`config.mk`:
```
export PLATFORM = asap7
export DESIGN_NAME = ad9228_readout_arbiter
export DESIGN_NICKNAME = d
export VERILOG_FILES = /design/src/rtl/ad9228_arb_pkg.sv /design/src/rtl/ad9228_rr_picker.sv /design/src/rtl/ad9228_readout_arbiter.sv
export SDC_FILE = /design/constraint.sdc
export NUM_CORES = 1
export LEC_CHECK = 0
export CAP_MARGIN = 5
export CORE_UTILIZATION = 35
export CORNER = TC
export CTS_CLUSTER_SIZE = 20
export DETAILED_ROUTE_END_ITERATION = 8
export DONT_BUFFER_PORTS = 1
export HOLD_SLACK_MARGIN = 12.0
export PLACE_DENSITY_LB_ADDON = 0.1
export SLEW_MARGIN = 20
export SYNTH_ARGS = -nofsm -noshare
export SYNTH_HDL_FRONTEND = slang
export SYNTH_SLANG_ARGS = --single-unit
```
`constraint.sdc`:
```
# times in ps, capacitances in fF
create_clock -name clk -period 1110 [get_ports clk]
set_clock_uncertainty 15 [all_clocks]
set_input_delay 166.5 -clock clk [delete_from_list [all_inputs] [get_ports clk]]
set_output_delay 166.5 -clock clk [all_outputs]
set_load 2 [all_outputs]
```
`src/rtl/ad9228_arb_pkg.sv`:
```
`default_nettype none
// +----------------------------------------------------------------------------+
// | Package  : ad9228_arb_pkg                                                  |
// | Purpose  : Shared defaults, types and helpers for the AD9228 readout       |
// |            arbiter (hold register layout, channel index, output FSM).      |
// | Options  : AD9228_ARB_TIMESTAMP_EN adds a timestamp field to hold_t.       |
// | Revision : 1.0  initial release                                            |
// +----------------------------------------------------------------------------+
package ad9228_arb_pkg;

  localparam int DEF_NUM_CH     = 4;
  localparam int DEF_DATA_WIDTH = 12;
  localparam int DEF_CH_W       = $clog2(DEF_NUM_CH);
  localparam int TS_WIDTH       = 32;

  // One-deep per-channel holding register contents.
  typedef struct packed {
`ifdef AD9228_ARB_TIMESTAMP_EN
    logic [TS_WIDTH-1:0]       ts;
`endif
    logic [DEF_DATA_WIDTH-1:0] data;
  } hold_t;

  typedef logic [DEF_CH_W-1:0] ch_idx_t;

  typedef enum logic {
    ST_EMPTY   = 1'b0,
    ST_PRESENT = 1'b1
  } out_state_t;

  // Number of channels dropping a sample in one cycle.
  function automatic logic [15:0] drop_total(input logic [DEF_NUM_CH-1:0] v);
    logic [15:0] n;
    n = '0;
    for (int i = 0; i < DEF_NUM_CH; i++) begin
      n = n + {15'd0, v[i]};
    end
    return n;
  endfunction

endpackage
`default_nettype wire

```
`src/rtl/ad9228_rr_picker.sv`:
```
`default_nettype none
// +----------------------------------------------------------------------------+
// | Module   : ad9228_rr_picker                                                |
// | Purpose  : Combinational round-robin picker. Searches req starting at      |
// |            last_grant+1 (wrapping) and returns the first set request.      |
// | Ports    : req         in  NUM_CH  request vector (full and enabled holds) |
// |            last_grant  in  CH_W    index of the most recent load           |
// |            grant_valid out 1       some request is set                     |
// |            grant_idx   out CH_W    winning channel                         |
// | Revision : 1.0  initial release                                            |
// +----------------------------------------------------------------------------+
module ad9228_rr_picker
  import ad9228_arb_pkg::*;
#(
  parameter int NUM_CH = DEF_NUM_CH,
  parameter int CH_W   = $clog2(NUM_CH)
) (
  input  logic [NUM_CH-1:0] req,
  input  logic [CH_W-1:0]   last_grant,
  output logic              grant_valid,
  output logic [CH_W-1:0]   grant_idx
);

  logic [2*NUM_CH-1:0] dbl_req;
  logic [2*NUM_CH-1:0] rot_full;
  logic [NUM_CH-1:0]   rot_req;

  // Rotate so that bit k of rot_req is channel (last_grant+1+k) mod NUM_CH.
  assign dbl_req  = {req, req};
  assign rot_full = dbl_req >> (int'(last_grant) + 1);
  assign rot_req  = rot_full[NUM_CH-1:0];

  always_comb begin
    grant_valid = 1'b0;
    grant_idx   = '0;
    for (int k = 0; k < NUM_CH; k++) begin
      if (!grant_valid && rot_req[k]) begin
        grant_valid = 1'b1;
        grant_idx   = CH_W'((int'(last_grant) + 1 + k) % NUM_CH);
      end
    end
  end

endmodule
`default_nettype wire

```
`src/rtl/ad9228_readout_arbiter.sv`:
```
`default_nettype none
// +----------------------------------------------------------------------------+
// | Module   : ad9228_readout_arbiter                                          |
// | Purpose  : Latches each AD9228 channel's deserialized sample into a        |
// |            one-deep hold, then serializes the holds round-robin onto a     |
// |            valid/ready stream tagged with the channel index. Counts drops. |
// | Ports    : clk, rstn (async active-low)                                    |
// |            ch_data/ch_valid/ch_enable  per-channel sample, strobe, enable  |
// |            clr_overflow                clears overflow and drop_count      |
// |            m_data/m_ch/m_valid/m_ready output stream                       |
// |            overflow, drop_count        sticky drop flags, saturating count |
// |            m_timestamp                 capture time (timestamp build only) |
// | Options  : AD9228_ARB_TIMESTAMP_EN adds a free-running 32-bit counter and  |
// |            the m_timestamp output.                                         |
// | Revision : 1.0  initial release                                            |
// +----------------------------------------------------------------------------+
module ad9228_readout_arbiter
  import ad9228_arb_pkg::*;
#(
  parameter int DATA_WIDTH = DEF_DATA_WIDTH,
  parameter int NUM_CH     = DEF_NUM_CH,
  parameter int CH_W       = $clog2(NUM_CH)
) (
  input  logic                         clk,
  input  logic                         rstn,
  input  logic [NUM_CH*DATA_WIDTH-1:0] ch_data,
  input  logic [NUM_CH-1:0]            ch_valid,
  input  logic [NUM_CH-1:0]            ch_enable,
  input  logic                         clr_overflow,
  output logic [DATA_WIDTH-1:0]        m_data,
  output logic [CH_W-1:0]              m_ch,
  output logic                         m_valid,
  input  logic                         m_ready,
`ifdef AD9228_ARB_TIMESTAMP_EN
  output logic [TS_WIDTH-1:0]          m_timestamp,
`endif
  output logic [NUM_CH-1:0]            overflow,
  output logic [15:0]                  drop_count
);

  hold_t              hold_q [NUM_CH];
  hold_t              hold_d [NUM_CH];
  logic [NUM_CH-1:0]  hold_full_q, hold_full_d;
  ch_idx_t            last_grant_q, last_grant_d;
  out_state_t         state_q, state_d;
  logic               m_valid_q, m_valid_d;
  logic [DATA_WIDTH-1:0] m_data_q, m_data_d;
  logic [CH_W-1:0]    m_ch_q, m_ch_d;
  logic [NUM_CH-1:0]  overflow_q, overflow_d;
  logic [15:0]        drop_count_q, drop_count_d;
`ifdef AD9228_ARB_TIMESTAMP_EN
  logic [TS_WIDTH-1:0] ts_q, ts_d;
  logic [TS_WIDTH-1:0] m_timestamp_q, m_timestamp_d;
`endif

  logic [NUM_CH-1:0]  req;
  logic [NUM_CH-1:0]  drop;
  logic               grant_valid;
  ch_idx_t            grant_idx;
  logic               load;
  logic [16:0]        cnt_sum;

  // Disabled holds never compete, so a flushed sample can never be presented.
  assign req = hold_full_q & ch_enable;

  ad9228_rr_picker #(
    .NUM_CH (NUM_CH),
    .CH_W   (CH_W)
  ) u_picker (
    .req         (req),
    .last_grant  (last_grant_q),
    .grant_valid (grant_valid),
    .grant_idx   (grant_idx)
  );

  // The output register is free when empty or being accepted this cycle.
  assign load = grant_valid && ((state_q == ST_EMPTY) || m_ready);

  always_comb begin
    hold_d       = hold_q;
    hold_full_d  = hold_full_q;
    last_grant_d = last_grant_q;
    state_d      = state_q;
    m_data_d     = m_data_q;
    m_ch_d       = m_ch_q;
    drop         = '0;
`ifdef AD9228_ARB_TIMESTAMP_EN
    ts_d          = ts_q + 1'b1;
    m_timestamp_d = m_timestamp_q;
`endif

    for (int i = 0; i < NUM_CH; i++) begin
      // A hold being drained this cycle can accept a new sample at once.
      if (ch_valid[i] && ch_enable[i] &&
          (!hold_full_q[i] || (load && grant_idx == ch_idx_t'(i)))) begin
        hold_d[i].data = ch_data[i*DATA_WIDTH +: DATA_WIDTH];
`ifdef AD9228_ARB_TIMESTAMP_EN
        hold_d[i].ts   = ts_q;
`endif
        hold_full_d[i] = 1'b1;
      end else begin
        if (ch_valid[i] && ch_enable[i]) begin
          drop[i] = 1'b1;
        end
        if (!ch_enable[i] || (load && grant_idx == ch_idx_t'(i))) begin
          hold_full_d[i] = 1'b0;
        end
      end
    end

    case (state_q)
      ST_EMPTY:   if (load) state_d = ST_PRESENT;
      ST_PRESENT: if (m_ready && !load) state_d = ST_EMPTY;
      default:    state_d = ST_EMPTY;
    endcase
    m_valid_d = (state_d == ST_PRESENT);

    if (load) begin
      m_data_d     = hold_q[grant_idx].data;
      m_ch_d       = grant_idx;
      last_grant_d = grant_idx;
`ifdef AD9228_ARB_TIMESTAMP_EN
      m_timestamp_d = hold_q[grant_idx].ts;
`endif
    end

    // Clear applies first, so drops in the same cycle survive it.
    overflow_d   = (clr_overflow ? '0 : overflow_q) | drop;
    cnt_sum      = {1'b0, (clr_overflow ? 16'd0 : drop_count_q)} + {1'b0, drop_total(drop)};
    drop_count_d = cnt_sum[16] ? 16'hFFFF : cnt_sum[15:0];
  end

  always_ff @(posedge clk or negedge rstn) begin
    if (!rstn) begin
      for (int i = 0; i < NUM_CH; i++) hold_q[i] <= '0;
      hold_full_q   <= '0;
      last_grant_q  <= ch_idx_t'(NUM_CH - 1);
      state_q       <= ST_EMPTY;
      m_valid_q     <= 1'b0;
      m_data_q      <= '0;
      m_ch_q        <= '0;
      overflow_q    <= '0;
      drop_count_q  <= '0;
`ifdef AD9228_ARB_TIMESTAMP_EN
      ts_q          <= '0;
      m_timestamp_q <= '0;
`endif
    end else begin
      hold_q        <= hold_d;
      hold_full_q   <= hold_full_d;
      last_grant_q  <= last_grant_d;
      state_q       <= state_d;
      m_valid_q     <= m_valid_d;
      m_data_q      <= m_data_d;
      m_ch_q        <= m_ch_d;
      overflow_q    <= overflow_d;
      drop_count_q  <= drop_count_d;
`ifdef AD9228_ARB_TIMESTAMP_EN
      ts_q          <= ts_d;
      m_timestamp_q <= m_timestamp_d;
`endif
    end
  end

  assign m_valid    = m_valid_q;
  assign m_data     = m_data_q;
  assign m_ch       = m_ch_q;
  assign overflow   = overflow_q;
  assign drop_count = drop_count_q;
`ifdef AD9228_ARB_TIMESTAMP_EN
  assign m_timestamp = m_timestamp_q;
`endif

endmodule
`default_nettype wire

```
# Yosys cells after proc, flatten, opt, wreduce, memory -nomap -nowiden
# Cells that the tools add are included.
classes:
  n_lt_le_gt_ge: 1
  eq_ne: 3
  add_sub_neg: 8
  n_reduce_logical: 43
  mux: 33
  bitwise: 4
  shift: 1
op_table:
  columns: ["op", "n"]
  rows:
  - ["$mux W16", 2]
  - ["$bmux W12 S2", 1]
  - ["$mux W12", 2]
  - ["$mux W1", 22]
  - ["$add A16 B4 Y17", 1]
  - ["$logic_and A1 B1 Y1", 17]
  - ["$logic_not A1 Y1", 12]
  - ["$logic_or A1 B1 Y1", 9]
  - ["$mux W2", 4]
  - ["$reduce_bool A2 Y1", 4]
  - ["$shr A8 B3 Y4", 1]
  - ["$add A2 B2 Y2 const B", 2]
  - ["$add A3 B1 Y4", 1]
  - ["$and A4 B4 Y4", 1]
  - ["$eq A2 B2 Y1 const B", 2]
  - ["$mux W4", 1]
  - ["$or A4 B4 Y4", 1]
  - ["$add A2 B1 Y3", 1]
  - ["$add A2 B1 Y3 const B", 1]
  - ["$ge A3 B3 Y1 const B", 1]
  - ["$not A2 Y3", 1]
  - ["$add A1 B1 Y2", 1]
  - ["$add A2 B1 Y2 const B", 1]
  - ["$eq A2 B1 Y1 const B", 1]
  - ["other kinds (3)", 3]
totals:
  output_inout_bits: 35
  regBits: 89
  input_bits: 60
  wordCells: 107

# Depth between registers and ports, before layout
# Gate-level depths: netlist of the first run.
logic_depth:
  depth_word: 22
  mapped_depth: 17
  ltp_nobuf: 16

# Hierarchy
# A second synthesis of the first run with hierarchy kept.
hier_totals:
  cells_unflattened: 501
  area_unflattened_um2: 69.284
modules_own_cells:
  columns: ["mod", "cells_each", "instances", "area_per_inst_um2", "seq_area_each_um2"]
  rows:
  - ["ad9228_readout_arbiter", 487, 1, 68.030, 33.738]
  - ["ad9228_rr_picker", 14, 1, 1.254, 0.000]

# Least setup slack after synthesis of the first run
# Ideal clock, no wire load.
synth_timing:
  path_kind: "input -> register"
  startpoint: "in ch_enable[2]"
  endpoint: "reg drop_count_q[12], in the netlist drop_count[12]"
  t_required_ps: 1067.6
  stages: 17
  n_path_buf: 2
  setup_time_ps: 27.4
  setup_slack_ps: 352.6
  t_arrival_ps: 715.1
  path_cell_list: "INVx1 OA211x2 AO21x1 AO221x1 BUFx3 NAND2x1 AND3x1 FAx1 FAx1 INVx2 MAJx2 OR4x2 OR4x2 OR4x1 OR3x1 BUFx6f OAI21x1"
synth_via:
  elab_chain_cells: 22
  elab_cells_between_ends: 44
  cone_classes: "add/sub: 4; eq/ne: 3; shift: 1; mux: 14; bitwise: 1; reduce/logical: 21"
synth_rtl:
  columns: ["item", "line", "rtl"]
  rows:
  - ["start, declared", "ad9228_readout_arbiter.sv:28", "input logic [NUM_CH-1:0] ch_enable,"]
  - ["$and A4 B4 Y4", "ad9228_readout_arbiter.sv:64", "assign req = hold_full_q & ch_enable;"]
  - ["$shr A8 B3 Y4", "ad9228_rr_picker.sv:30", "assign rot_full = dbl_req >> (int'(last_grant) + 1);"]
  - ["$mux W1", "ad9228_rr_picker.sv:37", "if (!grant_valid && rot_req[k]) begin"]
  - ["$logic_not A1 Y1", "ad9228_rr_picker.sv:37", null]
  - ["$logic_and A1 B1 Y1", "ad9228_rr_picker.sv:37", null]
  - ["$mux W1", "ad9228_rr_picker.sv:37", null]
  - ["$logic_not A1 Y1", "ad9228_rr_picker.sv:37", null]
  - ["$logic_and A1 B1 Y1", "ad9228_rr_picker.sv:37", null]
  - ["(+7 left out)", null, null]
  - ["$logic_and A1 B1 Y1", "ad9228_readout_arbiter.sv:94", "if (ch_valid[i] && ch_enable[i] &&"]
  - ["$mux W1", "ad9228_readout_arbiter.sv:94", null]
  - ["$add A1 B1 Y2", "ad9228_arb_pkg.sv:36", "n = n + {15'd0, v[i]};"]
  - ["$add A2 B1 Y3", "ad9228_arb_pkg.sv:36", null]
  - ["$add A3 B1 Y4 *", "ad9228_arb_pkg.sv:36", null]
  - ["$add A16 B4 Y17 *", "ad9228_readout_arbiter.sv:129", "cnt_sum = {1'b0, (clr_overflow ? 16'd0 : drop_count_q)} + {1'b0, drop_total(drop)};"]
  - ["$mux W16 *", "ad9228_readout_arbiter.sv:130", "drop_count_d = cnt_sum[16] ? 16'hFFFF : cnt_sum[15:0];"]
  - ["via drop_count_d[12]", "ad9228_readout_arbiter.sv:50", "logic [15:0] drop_count_q, drop_count_d;"]
  - ["end signal, assigned", "ad9228_readout_arbiter.sv:157", "drop_count_q <= drop_count_d;"]
  - ["end, declared", "ad9228_readout_arbiter.sv:50", null]
# The timed path passes the listed nets; every way through them passes the cells marked *.
# A chain may end at the register's enable or synchronous reset.

# Final worst setup path of the first run
layout_timing:
  startpoint: "in ch_enable[2]"
  endpoint: "reg drop_count_q[3], in the netlist drop_count[3]"
# The elaborated chain is that of the path after synthesis.

==> flow_summary.toml, run 1 <==
[status]
status = "complete, no violations"

[flow_run]
drv_cap = 0

[clock_network]
clock-sinks = 89
cts_hold_buf = 0
tritoncts.num_buffers = 9
ctsHtreeMaxLevel = 3
clk_root_buffer_cell = "BUFx4"
cts.reportedPaths.clkPinSlew_ps = 27
postCtsSetupRepairBufs = 0
clock_tree_from_tritoncts = "done"
ctsLongestPathBuffers = 2
cts-resized-gates = 0
clock_latency_late_sink_ps = 66

[min_path]
min_delay_worst_endpoint = "m_ch[0]$_DFFE_PN0P_"
timing.hold.worst.class = "register to register"
min-delay-start = "m_ch[0]$_DFFE_PN0P_"
whs_path_depth = 1

[die]
die-area_um2 = 253.6
die_x_um = 15.93
io_pins = 95
floorplan.die.height_um = 15.93
core_footprint_um2 = 191.1
core.rowCount = 51
effective_utilization_at_floorplan = 0.3552

[critical_path]
setup.worst_path.end_class = "register"
timing.reg2reg.setup_slack_ps = 337
critPathLaunchType = "primary input"
r2r_cells = 14
cp_data_arrival_time_ps = 843
cp_max_fo = 16
worst-endpoint-required_ps = 1140
critPathKind = "primary input to register"
crit-reg2reg-capture = "drop_count[3]$_DFF_PN0_"
worst_r2r_start = "hold_full_q[3]$_DFFE_PN0P_"

[sta]
max_slew_margin = 0.4388
timing.hold.ws_ps = 41.99
finalSetupTns_ps = 0
timing.final.setup_violations = 0
timing_worst_slew_pin_value_ps = 179.6
final-hold-violation-count = 0
rsz_0062_raised_after_global_routing = "false"
timing.final.crit_period_ps = 813.5
max_clock_freq_ghz = 1.229
finalCritPeriodShare = 0.7329
slew_limit_fails = 0

[logic_synthesis]
post_synth_inst_count = 455
synth_largest_area_cell = "DFFASRHQNx1"
netlist.area_leader.share = 0.4970
post_synth.cell_area_avg_um2 = 0.1492
synthesis.area_um2 = 67.88
netlist_top_cells_area = "DFFASRHQNx1 (50%), AO21x1 (9.7%), AOI21x1 (8.2%), INVx1 (3.8%), AND2x2 (3.2%)"
postSynthRegisterBits = 89
synth-async-reset-ratio = 1.000
post-synth-top-count-cell = "DFFASRHQNx1"
yosys.cell_types.count = 35
ys_top_cells_by_count = "DFFASRHQNx1 (89), AO21x1 (75), INVx1 (59)"
warning_count_from_the_yosys_run = 1
synth-main-ff-cell = "DFFASRHQNx1"
synth_sequential_area_ratio = 0.4970

[drt]
detail_route.iter0.violations = 112
routedWlPerCell_um = 2.315
routed_via_density = 6.799
vias = 4338
routed_wl_um = 1477
route.detailed.drc = 0
antenna_violating_nets_remaining = 0
detail_route.first_pass.iterations = 4

[grt]
overflow = 0
grt_pass1_vias = 4157
grt_max_degree = 90
global_route.usage.total = 0.07286
grt_first_pass_wirelength_um = 2261

[finish]
n_antenna_cell = 0
layout.filler_cells = 959
drive_gt1_frac = 0.1772
area_growth_syn_to_layout_pct = 10.10
fin_nets = 594

[place]
buffer_ports.inserted = 0
place.gp.congestion = 0.5775
detailedPlacementHpwl_um = 1111

[power]
irDropWorstVdd_mv = 0.7875
total_power_mw = 0.2478
power_density_nw_per_um2 = 3316
power.leakage_nw = 44.36
==> worst max-delay path: stages <==
cell	delay, ps
INVx1	18
OA22x2	36
AO21x1	63
NOR2x1	80
NAND2x1	26
AND3x1	39
FAx1	70
FAx1	42
INVx2	18
MAJx2	35
OR4x2	50
OR4x2	52
OR4x1	46
OR3x1	68
NAND2x2	26
==> metal layers <==
layer	GRT usage	up-vias	routed length [um]
M7	0	-	0
M6	0	0	0
M5	0.03621	0	102
M4	0.03298	83	147
M3	0.1339	232	669
M2	0.1582	2422	557
M1	-	1601	-
==> area by class of cell <==
cell class / count / area, um^2 / share of cell area
tie cells: 89 / 3.893 / 0.05209
inverters: 60 / 2.639 / 0.03531
well taps: 102 / 2.974 / 0.03980
flip-flops and latches: 89 / 33.74 / 0.4514
repair buffers: 2 / 0.1750 / 0.002341
multi-input cells: 280 / 29.42 / 0.3937
clock inverters: 3 / 0.2479 / 0.003316
clock buffers: 13 / 1.648 / 0.02204
==> cell usage in the layout, fill, tap and decap left out, types with 6 or more instances in the layout <==
cell type    instances
OR2x2               16
AOI221x1             6
DFFASRHQNx1         89
INVx1               59
AOI21x1             48
OR3x1               12
OA211x2             11
NAND2x1             14
AND2x2              25
BUFx4                9
OAI21x1             13
AO221x1              8
NOR2x1               9
OA21x2               9
TIEHIx1             89
AND3x1               7
AO21x1              75
==> logic make-up after synthesis <==
logic type,synth area share
buffers and inverters,0.06894
AND/OR/NAND/NOR,0.1342
AO/OA/AOI/OAI,0.2788
flip-flops,0.4970
adder cells (fa/ha/maj),0.01095
other,0.0006443
XOR/XNOR,0.009450
==> through the flow <==
step | utilization | instances | setup slack [ps] | area [um^2]
2_1_floorplan | - | 543 | 352.6 | 71.73
3_3_place_gp | 0.3812 | 622 | 228.9 | 72.84
3_5_place_dp | 0.3812 | 622 | 225.6 | 72.84
4_1_cts | 0.3911 | 638 | 300.6 | 74.74
5_1_grt | 0.3911 | 638 | 277.9 | 74.74
6_report | 0.3911 | 638 | 296.5 | 74.74
==> report_power, final <==
part | total, mW | leakage (nW) | switching [mW] | internal, mW
Clock | 0.0617 | 2.38 | 0.0330 | 0.0287
Combinational | 0.0722 | 27.2 | 0.0411 | 0.0310
Sequential | 0.114 | 14.8 | 0.0130 | 0.101
==> worst max path at each step <==
stage,start,end,slack (ps),cells past startpoint
floorplan,ch_enable[2],drop_count[12]$_DFF_PN0_,353,17
global placement,ch_enable[2],drop_count[3]$_DFF_PN0_,229,15
detailed placement,ch_enable[2],drop_count[3]$_DFF_PN0_,226,15
CTS,ch_enable[2],drop_count[3]$_DFF_PN0_,301,15
global route,ch_enable[2],drop_count[3]$_DFF_PN0_,278,15
finish,ch_enable[2],drop_count[3]$_DFF_PN0_,297,15
==> registers in the layout, summed over array words and instances, names as in the netlist <==
register,flops
m_ch,2
overflow,4
drop_count,16
m_data,12
last_grant_q,2
hold_full_q,4
hold_q,48
m_valid,1
Note: power is estimated with default switching activity, not from simulation.
==> inputs of run 2 (changes only) <==
clock period = 820 ps   (was 1110 ps; I/O delays follow)
==> run 2 against run 1 <==
Sequential power grew 35%. Utilization rose by 0.18 points. Hold slack got worse by 24 ps.
==> flow_summary.toml, run 2 (synthesized netlist as in run 1, its figures left out) <==
[status]
status = "complete, no violations"

[finish]
fin_nets = 600
n_antenna_cell = 0
layout.cells.most_common_list = "DFFASRHQNx1 (89), TIEHIx1 (89), AO21x1 (75)"
drive_gt1_frac = 0.1848
largest_register_ffs = 48
largest_register = "hold_q"
area_growth_syn_to_layout_pct = 10.61
final_standard_cell_utilization_of_the_core = 0.3929

[die]
io_pins = 95
core.rowCount = 51
die-area_um2 = 253.6
core_footprint_um2 = 191.1
effective_utilization_at_floorplan = 0.3552
floorplan.die.height_um = 15.93
die_x_um = 15.93

[drt]
route.detailed.drc = 0
detail_route.iter0.violations = 159
routedWlPerCell_um = 2.253
routed_via_density = 6.950
routed_wl_um = 1449
detail_route.first_pass.iterations = 3
antenna_violating_nets_remaining = 0
vias = 4469

[clock_network]
clock_latency_late_sink_ps = 65
clk_root_buffer_cell = "BUFx4"
postCtsSetupRepairBufs = 0
cts_hold_buf = 0
cts.reportedPaths.clkPinSlew_ps = 27
cts-resized-gates = 0
clock-sinks = 89
ctsHtreeMaxLevel = 3
clock_tree_from_tritoncts = "done"
ctsLongestPathBuffers = 2
tritoncts.num_buffers = 9

[grt]
global_route.usage.total = 0.07095
grt_max_degree = 90
grt_first_pass_wirelength_um = 2202
grt_pass1_vias = 4114
overflow = 0

[critical_path]
timing.reg2reg.setup_slack_ps = 83
setup.worst_path.end_class = "register"
crit_path_start = "last_grant_q[1]$_DFFE_PN1P_"
critPathKind = "register to register"
critPathLaunchType = "register"
cp_max_fo = 16
crit-reg2reg-capture = "drop_count[3]$_DFF_PN0_"
worst-endpoint-required_ps = 851
worst_r2r_start = "last_grant_q[1]$_DFFE_PN1P_"
cp_data_arrival_time_ps = 768
r2r_cells = 15

[power]
power_density_nw_per_um2 = 4422
irDropWorstVdd_mv = 1.141
power.leakage_nw = 44.77

[flow_run]
drv_cap = 0

[sta]
finalSetupTns_ps = 0
rsz_0062_raised_after_global_routing = "false"
max_clock_freq_ghz = 1.357
finalCritPeriodShare = 0.8989
timing.hold.ws_ps = 18.03
timing.final.crit_period_ps = 737.1
timing_worst_slew_pin_value_ps = 159.0
timing.final.setup_violations = 0
max_slew_margin = 0.5031
slew_limit_fails = 0
final-hold-violation-count = 0

[place]
detailedPlacementHpwl_um = 1090
buffer_ports.inserted = 0
place.gp.congestion = 0.5703

[min_path]
timing.hold.worst.class = "primary input to asynchronous set/reset pin"
-- run 2: changes by cell type in the layout (fill, tap and decap cells not counted) --
cell   change
INVx5      +1
BUFx3      +4
INVx3      -1
BUFx8      -1
BUFx2      +2
-- run 2: through the flow --
stage / setup WS (ps) / std cells / instance area, um^2 / total power [mW]
4_1_cts: 86.45 / 641 / 74.94 / 0.3359
3_5_place_dp: 42.46 / 626 / 73.19 / 0.2574
5_1_grt: 50.65 / 643 / 75.09 / 0.3463
3_3_place_gp: 53.01 / 626 / 73.19 / 0.2569
6_report: 82.88 / 643 / 75.09 / 0.3321
2_1_floorplan: 106.1 / 543 / 71.73 / 0.2461
-- run 2: report_power, final --
group          total (mW)  internal (mW)  switching, mW
clock network      0.0794         0.0351         0.0443
logic              0.0984         0.0430         0.0554
registers           0.154          0.137         0.0176
-- run 2: worst max-delay path by stage --
stage	endpoint	cells after the start
after floorplan	drop_count[12]$_DFF_PN0_	17
after global placement	drop_count[3]$_DFF_PN0_	15
after detailed placement	drop_count[3]$_DFF_PN0_	15
after CTS	drop_count[9]$_DFF_PN0_	15
after global routing	drop_count[9]$_DFF_PN0_	15
final	drop_count[3]$_DFF_PN0_	15
-- run 2: layer usage --
metal / up-vias / part of all wire / track usage / wire (um)
M1: 1611 / - / - / -
M7: - / 0 / 0 / 0
M4: 80 / 0.10 / 0.02950 / 145
M5: 0 / 0.064 / 0.03227 / 93
M6: 0 / 0 / 0 / 0
M3: 269 / 0.46 / 0.1308 / 662
M2: 2509 / 0.38 / 0.1587 / 548
-- run 2: layout make-up --
cell class / count / area [um^2]
Tap cell: 102 / 2.974
Clock buffer: 12 / 1.473
Timing Repair Buffer: 8 / 0.6707
Inverter: 60 / 2.639
Multi-Input combinational cell: 280 / 29.42
Clock inverter: 3 / 0.2770
Fill cell: 969 / 116.0
Tie cell: 89 / 3.893
Sequential cell: 89 / 33.74
-- run 2: worst max-delay path, stage by stage, from the launching register on --
cell	delay, ps
DFFASRHQNx1	78
INVx1	32
AND3x1	32
AOI221x1	31
AND2x2	54
NAND2x1	25
AND3x1	36
FAx1	71
FAx1	44
INVx2	19
MAJx2	35
OR4x2	51
OR4x2	52
OR4x1	45
OR3x1	67
NAND2x2	27
==> inputs of run 3 (changes only) <==
CORE_UTILIZATION = 63   (was 35)
==> run 3 against run 2 <==
First-iteration DRC count is 13% lower. Cell area is 1.9% lower. Non-clock buffer count increased by 1. Sequential power barely moved. Routed wire length is 12% lower. Worst setup slack worse by 9.6 ps. Utilization increased by 30 points. Clock power down 30%. Die area is 40% lower. Hold slack gained 1.7 ps. Register-to-register slack got worse by 9.6 ps. Critical endpoint unchanged. Largest cell class unchanged.
==> flow_summary.toml, run 3 (synthesized netlist as in run 1, its figures left out) <==
[power]
power_density_nw_per_um2 = 4200
netSwitchingPower_mw = 0.1131
irDropWorstVdd_mv = 1.685
power.leakage_nw = 43.64
pwr-share-comb = 0.321
total_power_mw = 0.3092
share_clk_of_total_power = 0.180
internal_power_mw = 0.1961
sequentialPowerShare = 0.499
power.share.switching = 0.3657

[finish]
final_standard_cell_utilization_of_the_core = 0.6958
largest_register = "hold_q"
layout.filler_cells = 559
layout.cells.most_common_list = "DFFASRHQNx1 (89), TIEHIx1 (89), AO21x1 (75)"
n_antenna_cell = 0
fin_nets = 601
largest_register_ffs = 48
drive_gt1_frac = 0.1818
area_growth_syn_to_layout_pct = 8.463

[place]
detailedPlacementHpwl_um = 967.9
buffer_ports.inserted = 0
place.gp.congestion = 0.5716
pre_cts_ws_ps = 44.50

[drt]
detail_route.first_pass.iterations = 4
route.detailed.drc = 0
vias = 4379
m2Wirelength_um = 394
detail_route.iter0.violations = 139
antenna_violating_nets_remaining = 0
uppermost_metal_layer_occupied_by_signal_nets = "M5"
m3_length_um = 637
routedWlPerCell_um = 2.075
routed_via_density = 7.120
routed_wl_um = 1276
route.m4.wl_um = 160

[sta]
timing.final.setup_violations = 0
post-route-worst-setup-slack_ps = 73.32
timing_worst_slew_pin_value_ps = 156.9
finalSetupTns_ps = 0
max_clock_freq_ghz = 1.339
final-hold-violation-count = 0
finalCritPeriodShare = 0.9106
slew_limit_fails = 0
timing.final.crit_period_ps = 746.7
rsz_0062_raised_after_global_routing = "false"
max_slew_margin = 0.5096

[critical_path]
critPathLaunchType = "register"
worst-endpoint-required_ps = 852
setup.worst_path.end_class = "register"
critPathKind = "register to register"
cp_data_arrival_time_ps = 778
cp_max_fo = 16

[grt]
grt_first_pass_wirelength_um = 1998
grt_max_degree = 65
global_route.usage.total = 0.1037
grt_pass1_vias = 4192
overflow = 0

[die]
io_pins = 95
die_x_um = 12.38
core_footprint_um2 = 105.8
core.rowCount = 38
die-area_um2 = 153.3
effective_utilization_at_floorplan = 0.6415
floorplan.die.height_um = 12.38

[clock_network]
clk_root_buffer_cell = "BUFx2"
cts.reportedPaths.clkPinSlew_ps = 37
ctsLongestPathBuffers = 2
ctsHtreeMaxLevel = 3
tritoncts.num_buffers = 9
clock-sinks = 89
clock_latency_late_sink_ps = 66
clock_tree_from_tritoncts = "done"

[status]
status = "complete, no violations"

[flow_run]
drv_cap = 0

[min_path]
timing.hold.worst.class = "primary input to asynchronous set/reset pin"
==> run 3: cell types whose count changed in the layout (fill, tap and decap cells not counted) <==
cell    delta
BUFx2     +11
INVx5      -2
BUFx8      -1
BUFx4      -9
BUFx10     -1
==> run 3: critical path, stage by stage (launching register included) <==
cell,delay (ps)
DFFASRHQNx1,80
INVx1,32
AND3x1,33
AOI221x1,31
AND2x2,54
NAND2x1,25
AND3x1,36
FAx1,77
FAx1,47
INVx2,19
MAJx2,35
OR4x2,51
OR4x2,51
OR4x1,45
OR3x1,67
NAND2x2,26
==> run 3: path summary, 6_finish.rpt <==
kind | startpoint | endpoint | slack [ps] | cells past startpoint
worst min register to register | overflow[2]$_DFF_PN0_ | overflow[2]$_DFF_PN0_ | 40 | 1
max in group asynchronous | rstn | hold_q[5]$_DFFE_PN0P_ | 691 | 1
worst max-delay path | last_grant_q[1]$_DFFE_PN1P_ | drop_count[3]$_DFF_PN0_ | 73 | 15
worst min-delay path | rstn | hold_q[0]$_DFFE_PN0P_ | 20 | 0
min in group clk | clr_overflow | drop_count[15]$_DFF_PN0_ | 27 | 1
worst max register to register | last_grant_q[1]$_DFFE_PN1P_ | drop_count[3]$_DFF_PN0_ | 73 | 15
==> run 3: layout make-up <==
type	count	area, um^2	area share
clock buffers	11	0.9040	0.01228
tie cells	89	3.893	0.05287
well taps	76	2.216	0.03010
flip-flops and latches	89	33.74	0.4582
multi-input cells	280	29.42	0.3996
clock inverters	1	0.07290	0.0009901
repair buffers	9	0.7436	0.01010
inverters	60	2.639	0.03584
==> run 3: per-layer routing <==
layer,track usage,up-vias
M2,0.2131,2409
M7,0,-
M1,-,1610
M6,0,0
M4,0.04342,66
M3,0.2083,294
M5,0.04899,0
==> run 3: through the flow <==
step,hold slack [ps],area (um^2),cells
after floorplan,40.09,71.73,543
after global placement,42.61,72.43,600
after detailed placement,42.99,72.43,600
after CTS,12.73,73.56,614
after global routing,12.44,73.63,615
final,19.77,73.63,615
==> run 3: repair_timing <==
action,in CTS,in global routing
hold buffers,2,1
resized for setup,0,0
endpoints found under the hold margin,26,4
setup buffers,0,0
==> run 3: power groups by stage <==
stage / clock (mW) / combinational, mW / sequential [mW]
floorplan: 0 / 0.0910 / 0.155
detailed placement: 0 / 0.0984 / 0.158
finish: 0.0557 / 0.0993 / 0.154
global route: 0.0594 / 0.105 / 0.156
CTS: 0.0560 / 0.0994 / 0.154
global placement: 0 / 0.0971 / 0.158
